[src/rtl/spi_transaction_ctrl.sv]
// spi_transaction_ctrl: sequences one SPI transaction in front of the SPI master core.
// It takes a chip-select/length command, drives the selected chip select with setup and
// hold delays, moves bytes one at a time between the requester and the core, and ends
// each command with a DONE pulse (ERR qualifies it).
// Optional build macro: SPI_TRANSACTION_TIMEOUT_EN adds a per-byte watchdog in WAIT_RX.
//
// state    | meaning
// ---------+-----------------------------------------------------------
// IDLE     | CMD_RDY high, waiting for a command
// CS_SETUP | chip select low, counting setup delay before the first byte
// WAIT_TX  | offering TX_RDY, waiting for the requester's next byte
// WAIT_RX  | byte handed to the core, waiting for its received byte
// CS_HOLD  | last byte done, counting hold delay before raising CS
// FINISH   | CS high, DONE/ERR issued on the next edge

module spi_transaction_ctrl #(
  parameter int NUM_CS       = 4,
  parameter int CS_SETUP_CYC = 4,
  parameter int CS_HOLD_CYC  = 4,
  parameter int TIMEOUT_CYC  = 1024,
  localparam int CS_W        = (NUM_CS > 1) ? $clog2(NUM_CS) : 1
) (
  input  logic              CLK,
  input  logic              RST,
  input  logic              CMD_VD,
  output logic              CMD_RDY,
  input  logic [CS_W-1:0]   CMD_CS,
  input  logic [7:0]        CMD_LEN,
  input  logic [7:0]        TX_DATA,
  input  logic              TX_VD,
  output logic              TX_RDY,
  output logic [7:0]        RX_DATA,
  output logic              RX_VD,
  output logic              DONE,
  output logic              ERR,
  input  logic              CORE_DATA_IN_RDY,
  output logic              CORE_DATA_IN_VD,
  output logic [7:0]        CORE_DATA_IN,
  input  logic [7:0]        CORE_DATA_OUT,
  input  logic              CORE_DATA_OUT_VD,
  output logic [NUM_CS-1:0] SPI_CS_N
);

  typedef enum logic [2:0] {IDLE, CS_SETUP, WAIT_TX, WAIT_RX, CS_HOLD, FINISH} state_t;

  // One shared down-counter serves every delay, so it is sized for the longest one.
  localparam int TMR_MAX_SH = (CS_SETUP_CYC > CS_HOLD_CYC) ? CS_SETUP_CYC : CS_HOLD_CYC;
  localparam int TMR_MAX    = (TMR_MAX_SH > TIMEOUT_CYC) ? TMR_MAX_SH : TIMEOUT_CYC;
  localparam int TMR_W      = $clog2(TMR_MAX + 1);
  localparam logic [TMR_W-1:0] SETUP_LD = TMR_W'(CS_SETUP_CYC - 1);
  localparam logic [TMR_W-1:0] HOLD_LD  = TMR_W'(CS_HOLD_CYC - 1);
`ifdef SPI_TRANSACTION_TIMEOUT_EN
  localparam logic [TMR_W-1:0] TO_LD    = TMR_W'(TIMEOUT_CYC - 1);
`endif

  state_t              state, state_nxt;
  logic [TMR_W-1:0]    tmr, tmr_nxt;
  logic [7:0]          rem, rem_nxt;
  logic                err_flag, err_flag_nxt;
  logic [NUM_CS-1:0]   cs_n_q, cs_n_nxt, cs_decode;
  logic                cmd_rdy_q, cmd_rdy_nxt;
  logic                tx_rdy_q, tx_rdy_nxt;
  logic                core_vd_q, core_vd_nxt;
  logic [7:0]          core_din_q, core_din_nxt;
  logic                rx_vd_q, rx_vd_nxt;
  logic [7:0]          rx_data_q, rx_data_nxt;
  logic                done_q, done_nxt;
  logic                err_q, err_nxt;
  logic                cs_oob;

  // An index at or above NUM_CS selects no line and ends the command with ERR.
  assign cs_oob = ({1'b0, CMD_CS} >= NUM_CS[CS_W:0]);

  // Active-low one-cold decode of the requested chip select.
  always_comb begin
    cs_decode = '1;
    for (int i = 0; i < NUM_CS; i++) begin
      cs_decode[i] = (CMD_CS != CS_W'(i));
    end
  end

  // State and registered outputs; reset forces every chip select high immediately.
  always_ff @(posedge CLK or posedge RST) begin
    if (RST) begin
      state      <= IDLE;
      tmr        <= '0;
      rem        <= '0;
      err_flag   <= 1'b0;
      cs_n_q     <= '1;
      cmd_rdy_q  <= 1'b0;
      tx_rdy_q   <= 1'b0;
      core_vd_q  <= 1'b0;
      core_din_q <= '0;
      rx_vd_q    <= 1'b0;
      rx_data_q  <= '0;
      done_q     <= 1'b0;
      err_q      <= 1'b0;
    end else begin
      state      <= state_nxt;
      tmr        <= tmr_nxt;
      rem        <= rem_nxt;
      err_flag   <= err_flag_nxt;
      cs_n_q     <= cs_n_nxt;
      cmd_rdy_q  <= cmd_rdy_nxt;
      tx_rdy_q   <= tx_rdy_nxt;
      core_vd_q  <= core_vd_nxt;
      core_din_q <= core_din_nxt;
      rx_vd_q    <= rx_vd_nxt;
      rx_data_q  <= rx_data_nxt;
      done_q     <= done_nxt;
      err_q      <= err_nxt;
    end
  end

  // Next-state and next-output decode.
  always_comb begin
    state_nxt    = state;
    tmr_nxt      = (tmr != '0) ? tmr - TMR_W'(1) : tmr;
    rem_nxt      = rem;
    err_flag_nxt = err_flag;
    cs_n_nxt     = cs_n_q;
    cmd_rdy_nxt  = 1'b0;
    tx_rdy_nxt   = 1'b0;
    core_vd_nxt  = 1'b0;
    core_din_nxt = core_din_q;
    rx_vd_nxt    = 1'b0;
    rx_data_nxt  = rx_data_q;
    done_nxt     = 1'b0;
    err_nxt      = 1'b0;
    case (state)
      IDLE: begin
        cmd_rdy_nxt = 1'b1;
        if (CMD_VD && cmd_rdy_q) begin
          cmd_rdy_nxt  = 1'b0;
          rem_nxt      = CMD_LEN;
          err_flag_nxt = cs_oob;
          if ((CMD_LEN == 8'd0) || cs_oob) begin
            state_nxt = FINISH;
          end else begin
            cs_n_nxt  = cs_decode;
            tmr_nxt   = SETUP_LD;
            state_nxt = CS_SETUP;
          end
        end
      end
      CS_SETUP: begin
        if (tmr == '0) begin
          state_nxt  = WAIT_TX;
          tx_rdy_nxt = CORE_DATA_IN_RDY;
        end
      end
      WAIT_TX: begin
        if (TX_VD && tx_rdy_q) begin
          core_din_nxt = TX_DATA;
          core_vd_nxt  = 1'b1;
          state_nxt    = WAIT_RX;
`ifdef SPI_TRANSACTION_TIMEOUT_EN
          tmr_nxt      = TO_LD;
`endif
        end else begin
          tx_rdy_nxt = CORE_DATA_IN_RDY;
        end
      end
      WAIT_RX: begin
        if (CORE_DATA_OUT_VD) begin
          rx_data_nxt = CORE_DATA_OUT;
          rx_vd_nxt   = 1'b1;
          rem_nxt     = rem - 8'd1;
          if (rem == 8'd1) begin
            tmr_nxt   = HOLD_LD;
            state_nxt = CS_HOLD;
          end else begin
            tx_rdy_nxt = CORE_DATA_IN_RDY;
            state_nxt  = WAIT_TX;
          end
        end
`ifdef SPI_TRANSACTION_TIMEOUT_EN
        else if (tmr == '0) begin
          err_flag_nxt = 1'b1;
          tmr_nxt      = HOLD_LD;
          state_nxt    = CS_HOLD;
        end
`endif
      end
      CS_HOLD: begin
        if (tmr == '0) begin
          cs_n_nxt  = '1;
          state_nxt = FINISH;
        end
      end
      FINISH: begin
        done_nxt  = 1'b1;
        err_nxt   = err_flag;
        state_nxt = IDLE;
      end
      default: state_nxt = IDLE;
    endcase
  end

  assign CMD_RDY         = cmd_rdy_q;
  assign TX_RDY          = tx_rdy_q;
  assign RX_DATA         = rx_data_q;
  assign RX_VD           = rx_vd_q;
  assign DONE            = done_q;
  assign ERR             = err_q;
  assign CORE_DATA_IN_VD = core_vd_q;
  assign CORE_DATA_IN    = core_din_q;
  assign SPI_CS_N        = cs_n_q;

endmodule
[config.mk]
export PLATFORM = ihp-sg13g2
export DESIGN_NAME = spi_transaction_ctrl
export DESIGN_NICKNAME = d
export VERILOG_FILES = /design/src/rtl/spi_transaction_ctrl.sv
export SDC_FILE = /design/constraint.sdc
export NUM_CORES = 1
export LEC_CHECK = 0
export ABC_AREA = 1
export BUFFER_PORTS_ARGS = -buffer_cell sg13g2_buf_4
export CAP_MARGIN = 10
export CORE_MARGIN = 20
export CORE_UTILIZATION = 50
export CTS_CLUSTER_DIAMETER = 120
export CTS_CLUSTER_SIZE = 4
export DETAILED_ROUTE_END_ITERATION = 12
export PLACE_DENSITY = 0.84
export SLEW_MARGIN = 30
export SYNTH_ARGS = -nofsm -noshare
export SYNTH_HDL_FRONTEND = slang
export SYNTH_SLANG_ARGS = --single-unit
[constraint.sdc]
create_clock -name CLK -period 1.7 [get_ports CLK]
set_clock_uncertainty 0.15 [all_clocks]
set_input_delay 0.17 -clock CLK [delete_from_list [all_inputs] [get_ports CLK]]
set_output_delay 0.17 -clock CLK [all_outputs]
set_load 0.02 [all_outputs]
==> summary.md, run 1 <==
| Metric | Value |
|---|---|
| Outcome | finished, final reports clean |
| Worst setup margin | 0.131 ns |
| Worst slew margin | 88.5% |
| Min Tclk post-route | 1.57 ns |
| Max-slew violations | 0 |
| Clk slew on worst S/H paths | 0.04 ns |
| Initial antenna violation count | 0 |
| Chip height | 129 um |
| Maximum root-to-sink buffer count | 2 |
| Leading area contributor after synthesis | dfrbpq_1 |
| DR WL/cell | 23.2 um |
| Largest net degree at the start of global routing | 9 |
| Distinct cell type count after synthesis | 26 |
| Post-synthesis register bit count | 47 |
| CTS tree | built |
| Final Instance Count excl. Fillers | 329 |
| CP Launch Type | register |
| Nets | 362 |
| Vias | 1,874 |
| Port Buffers | 56 |
| Synthesized area | 3960 sq um |
| Crit path DAT | 1.51 ns |
| Clk Latency, worst-skew pair | 0.23 ns |
| Setup TNS | 0 ns |
| Seq/Total Area, Yosys | 58.1% |
| Hold path endpoint | CMD_RDY |
| DRC viols | 0 |
| Die area | 16,600 sq um |
| Post-Synthesis Cells | 232 |
| Depth of the CTS H-tree | 3 |
| Buffers & Inverters on Critical Path | 1 |
| Overflow after GRT | 0 |
| # setup viols final | 0 |
| Antenna Violating Nets Remaining | 0 |
| Max cap viols | 0 |
| Leak | 170 nW |
| Syn Nets | 264 |
| Number of diodes | 0 |
| Slowest cell on crit path | nor4_1 |
| Crit Reg-Reg Endpoint | tmr[9] |
| Max-fanout violation count | 0 |
| DRT Wirelength | 7.65 mm |
| DRT Metal2 WL | 4.29 mm |
| Clock tree sinks | 47 |
| Peak supply drop | 0.00624 V |
| Pre-CTS WS | 0.0758 ns |
| Tapcells | 0 |
| CP max FO | 8 |
| TritonCTS buffer count | 9 |
| CP endpoint kind | register |
| Die W | 129 um |
| DR vias/cell | 5.70 |
| Initial DRC Count | 85 |
| F_max | 637 MHz |
| Pwr Density | 784 nW/um^2 |
| DR WL Metal4 | 167 um |
| Vias in the first global route | 1,943 |
| Worst slew pin tran | 0.289 ns |
| Drt pass-1 iters | 4 |
| Synth top area share | 58.1% |
| CP Cell Sequence | nor2_1, nand2_1, or3_1, nor4_1, nor3_1, inv_1, nand2_2, a21oi_1 |
| Kind of critical path | reg2reg |
| Top sig layer | Metal4 |
| Clk root buf | buf_4 |
| Hold Path Class | in2reg |
| Hold Path Origin | CMD_VD |
| Required @ worst endpoint | 1.65 ns |
| Gr usage total | 6.66% |
| Detail Placement HPWL | 5.99 mm |
| Cell family with most CP delay | simple AND/OR/NAND/NOR gates |
| Placed cells | 300 |
| Launch point of the worst reg-to-reg path | state[0] |
| RSZ-0062 raised after global routing | no |
| Total core area | 7380 sq um |
| RD Place Congestion | 0.513 |
| Metal3 WL | 3.19 mm |
| First-pass GRT wire length | 12.0 mm |
| Io pins | 58 |
| Syn_area_per_cell | 17.1 sq um |
| Ranking of synthesized cells by area | dfrbpq_1 (58%), mux2_1 (7.3%), nand2_1 (5.7%), inv_1 (5.2%), o21ai_1 (4.6%) |
| Post-CTS setup buffer count | 0 |
| Synthesis Warnings | 1 |
| Cell row count | 22 |
| Largest stage delay, worst path | 0.23 ns |
| R2R Setup Slk | 0.13 ns |
| Period utilization | 92.3% |
| Cells on Worst Hold Path | 2 |
| Starting Density | 53.7% |
| Fin. Hold Viols | 0 |
| Share of layout cells above drive strength 1 | 21.9% |
| Worst Reg-to-Reg Cells | 8 |
| Area Overhead vs Synth | 34.1% |
synthesized netlist by cell type, drive strengths merged:
master  instances
dfrbpq         47
inv            38
nand2          32
o21ai          20
a21oi          18
mux2           16
nor2           16
nand3          11
nor3            8
nor4            5
buf             4
a22oi           3
nand2b          3
nand4           2
nor2b           2
xor2            2
and2            1
and3            1
nand3b          1
or3             1
tielo           1
cell type report:
cell class / count / area (sq um)
sequential: 47 / 2300
fill: 328 / 2070
multi-input combinational: 142 / 1420
timing repair buffer: 91 / 1240
inverter: 38 / 207
clock buffer: 9 / 131
tie: 1 / 7.26
clock inverter: 1 / 5.44
routing by layer:
layer / GRT usage [%] / up-vias
Metal2: 17.6 / 849
Metal5: 0 / -
Metal3: 9.96 / 31
Metal4: 0 / 0
Metal1: - / 994
kinds of logic after synthesis:
kind of cell / Yosys count / synth area share (%)
buffers and inverters: 42 / 6.00
flip-flops: 47 / 58.1
AND/OR/NAND/NOR: 83 / 17.9
AO/OA/AOI/OAI: 41 / 9.80
XOR/XNOR: 2 / 0.733
multiplexers: 16 / 7.33
other: 1 / 0.183
where the power goes:
part | switching (mW) | internal, mW
clock | 0.224 | 0.196
combinational | 0.753 | 0.644
sequential | 0.199 | 2.15
repair_timing:
| item | 4_1_cts | 5_1_grt |
|---|---|---|
| hold buffers | 18 | 1 |
| hold endpoints to repair | 18 | 1 |
| gates resized for setup | 0 | 1 |
| endpoints found under the setup margin | 0 | 8 |
cell usage in the layout (no fill, tap or decap), drive strengths merged:
cell type,count
nand4,2
a22oi,3
or3,1
buf,81
nor4,5
a21oi,18
nand2,32
nand2b,3
nor2,16
o21ai,20
nand3b,1
and3,1
dfrbpq,47
mux2,16
and2,1
tielo,1
nand3,11
inv,39
xor2,2
dlygate4sd3,19
nor2b,2
nor3,8
state kept, by name, summed over array words and instances, names as in the netlist:
signal,cells
tmr,11
CORE_DATA_IN,8
RX_DATA,8
rem,8
SPI_CS_N,4
state,3
CMD_RDY,1
CORE_DATA_IN_VD,1
DONE,1
RX_VD,1
TX_RDY,1
through the flow:
step / hold WS, ns / utilization (%) / power (mW) / area (sq um)
global placement: 0.125 / 65.8 / 3.68 / 4860
global route: 0.00195 / 71.9 / 4.41 / 5310
detailed placement: 0.131 / 65.8 / 3.73 / 4860
CTS: 0.00484 / 71.7 / 4.18 / 5290
finish: 0.0190 / 71.9 / 4.17 / 5310
floorplan: 0.0994 / - / 3.15 / 3960
how the worst max path moves through the flow:
stage,startpoint,to,slack [ns],cells after the start
final,state[0],tmr[9],0.13,8
after CTS,state[0],tmr[9],0.06,8
after floorplan,tmr[0],SPI_CS_N[0],0.20,8
after global placement,state[0],tmr[9],0.1,8
after detailed placement,state[0],tmr[3],0.08,8
after global routing,state[0],tmr[9],0.0002,8
Note: power is estimated with default switching activity, not from simulation.
==> run 2, diff against run 1 <==
CTS_CLUSTER_SIZE = default   (was 4)
clock period = 1.65 ns   (was 1.7 ns; I/O delays follow)
==> summary.md, run 2 (synthesis gave the netlist of run 1 again) <==
| Metric | Value |
|---|---|
| F_max | 663 MHz (was 637 MHz) |
| CP Cell Sequence | nor2_2, nand4_1, nor4_2, nand4_1, buf_4, a21oi_2, buf_2, nand2_1, nand2_1, nand2_1 (was nor2_1, nand2_1, or3_1, nor4_1, nor3_1, inv_1, nand2_2, a21oi_1) |
| RD Place Congestion | 0.513 (unchanged) |
| Initial antenna violation count | 0 (unchanged) |
| Largest stage delay, worst path | 0.22 ns (was 0.23 ns) |
| Period utilization | 91.4% (was 92.3%) |
| Gr usage total | 6.76% (was 6.66%) |
| Number of diodes | 0 (unchanged) |
| Clk slew on worst S/H paths | 0.05 ns (was 0.04 ns) |
| Worst Reg-to-Reg Cells | 10 (was 8) |
| Worst slew margin | 90.3% (was 88.5%) |
| Crit Reg-Reg Endpoint | state[0] (was tmr[9]) |
| Cell row count | 22 (unchanged) |
| First-pass GRT wire length | 12.2 mm (was 12.0 mm) |
| Overflow after GRT | 0 (unchanged) |
| # setup viols final | 0 (unchanged) |
| Chip height | 129 um (unchanged) |
| Crit path DAT | 1.47 ns (was 1.51 ns) |
| Fillers | 329 (was 328) |
| Vias in the first global route | 1,977 (was 1,943) |
| CTS tree | built (unchanged) |
| Area Overhead vs Synth | 35.4% (was 34.1%) |
| Slowest cell on crit path | dfrbpq_1 (was nor4_1) |
| Cells on Worst Hold Path | 3 (was 2) |
| Leak | 169 nW (was 170 nW) |
| Total core area | 7380 sq um (unchanged) |
| Die W | 129 um (unchanged) |
| DR vias/cell | 5.66 (was 5.70) |
| Cell family with most CP delay | simple AND/OR/NAND/NOR gates (unchanged) |
| CP dominant cell by count | nand2_1 |
| Depth of the CTS H-tree | 3 (unchanged) |
| R2R Setup Slk | 0.14 ns (was 0.13 ns) |
| CP max FO | 6 (was 8) |
| Clk Latency, worst-skew pair | 0.23 ns (about the same) |
| Min Tclk post-route | 1.51 ns (was 1.57 ns) |
| DRC viols | 0 (unchanged) |
| Detail Placement HPWL | 5.85 mm (was 5.99 mm) |
| Max-fanout violation count | 0 (unchanged) |
| Peak supply drop | 0.00432 V (was 0.00624 V) |
| CP Launch Type | register (unchanged) |
| Vias | 1,872 (was 1,874) |
| Io pins | 58 (unchanged) |
| Drt pass-1 iters | 4 (unchanged) |
| Most frequent cells in the layout | buf_4 (66), dfrbpq_1 (47), inv_1 (39) (was buf_4 (65), dfrbpq_1 (47), inv_1 (39)) |
| Most common cell after layout, fill and taps aside | buf_4 (unchanged) |
| RSZ-0062 raised after global routing | no (unchanged) |
| Starting Density | 53.7% (unchanged) |
| Hold path endpoint | rem[2] (was CMD_RDY) |
| Outcome | finished, final reports clean (unchanged) |
| Worst hold margin | 0.0169 ns (was 0.0190 ns) |
| Biggest register | tmr (unchanged) |
| Nets | 364 (was 362) |
| Launch point of the worst reg-to-reg path | tmr[0] (was state[0]) |
| Worst setup margin | 0.142 ns (was 0.131 ns) |
| Max-slew violations | 0 (unchanged) |
| Initial DRC Count | 91 (was 85) |
| TritonCTS buffer count | 9 (unchanged) |
| Port Buffers | 56 (unchanged) |
| Tapcells | 0 (unchanged) |
| Kind of critical path | reg2reg (unchanged) |
| Layout Utilization | 72.7% (was 71.9%) |
| Buffers & Inverters on Critical Path | 2 (was 1) |
| Hold Path Origin | CMD_LEN[2] (was CMD_VD) |
| CP endpoint kind | register (unchanged) |
| Largest net degree at the start of global routing | 9 (unchanged) |
| Max FFs per register | 11 (unchanged) |
| Pre-CTS WS | 0.0350 ns (was 0.0758 ns) |
| Share of layout cells above drive strength 1 | 23.3% (was 21.9%) |
| Max cap viols | 0 (unchanged) |
| Required @ worst endpoint | 1.61 ns (was 1.65 ns) |
| Maximum root-to-sink buffer count | 2 (unchanged) |
| DRT Wirelength | 7.56 mm (was 7.65 mm) |
| Die area | 16,600 sq um (unchanged) |
| Pwr Density | 802 nW/um^2 (was 784 nW/um^2) |
| Fin. Hold Viols | 0 (unchanged) |
| Setup TNS | 0 ns (unchanged) |
| Clock tree sinks | 47 (unchanged) |
| Worst slew pin tran | 0.242 ns (was 0.289 ns) |
| DR WL/cell | 22.8 um (was 23.2 um) |
| Hold Path Class | in2reg (unchanged) |
| Antenna Violating Nets Remaining | 0 (unchanged) |
| Clk root buf | buf_4 (unchanged) |
run 2: stage by stage:
| stage | area, sq um | total power, mW | instances |
|---|---|---|---|
| after floorplan | 3960 | 3.25 | 232 |
| after global placement | 4860 | 3.80 | 300 |
| after detailed placement | 4860 | 3.84 | 300 |
| after CTS | 5310 | 4.30 | 329 |
| after global routing | 5370 | 4.56 | 331 |
| final | 5370 | 4.31 | 331 |
run 2: worst max-delay path by stage:
| stage | startpoint | end | slack, ns | depth (start not counted) |
|---|---|---|---|---|
| 6_report | tmr[0] | state[0] | 0.14 | 10 |
| 5_1_grt | state[0] | tmr[4] | 0.02 | 11 |
| 4_1_cts | state[0] | tmr[9] | 0.02 | 8 |
| 3_5_place_dp | state[0] | tmr[9] | 0.04 | 8 |
| 3_3_place_gp | state[0] | tmr[9] | 0.05 | 8 |
| 2_1_floorplan | tmr[0] | SPI_CS_N[0] | 0.15 | 8 |
run 2: area by class of cell:
| type | count | area [sq um] | area share (%) |
|---|---|---|---|
| clock buffers | 9 | 131 | 2.43 |
| clock inverters | 1 | 5.44 | 0.101 |
| inverters | 38 | 207 | 3.86 |
| multi-input cells | 142 | 1440 | 26.8 |
| flip-flops and latches | 47 | 2300 | 42.9 |
| tie cells | 1 | 7.26 | 0.135 |
| repair buffers | 93 | 1270 | 23.7 |
run 2: power breakdown:
part | internal, mW | switching [mW] | total [mW]
clock | 0.202 | 0.230 | 0.432
combinational | 0.676 | 0.781 | 1.46
sequential | 2.22 | 0.201 | 2.42
total | 3.09 | 1.21 | 4.31
run 2: what timing repair did:
action                                  CTS  global route
gates resized for setup                   0             4
hold buffers                             19             1
hold endpoints to repair                 18             1
setup buffers                             0             1
endpoints found under the setup margin    0            13
run 2: worst min-delay path: cells and delay by family:
kind                   cells  cell delay, ns
AO/OA/AOI/OAI              1            0.07
buffers and inverters      1            0.07
AND/OR/NAND/NOR            1            0.03
run 2: metal layers:
metal | part of all wire [%] | track usage, % | up-vias | wire, um
Metal1 | - | - | 1001 | -
Metal2 | 55 | 18.1 | 823 | 4180
Metal3 | 42 | 9.82 | 48 | 3160
Metal4 | 3.0 | 0.143 | 0 | 229
Metal5 | 0 | 0 | - | 0
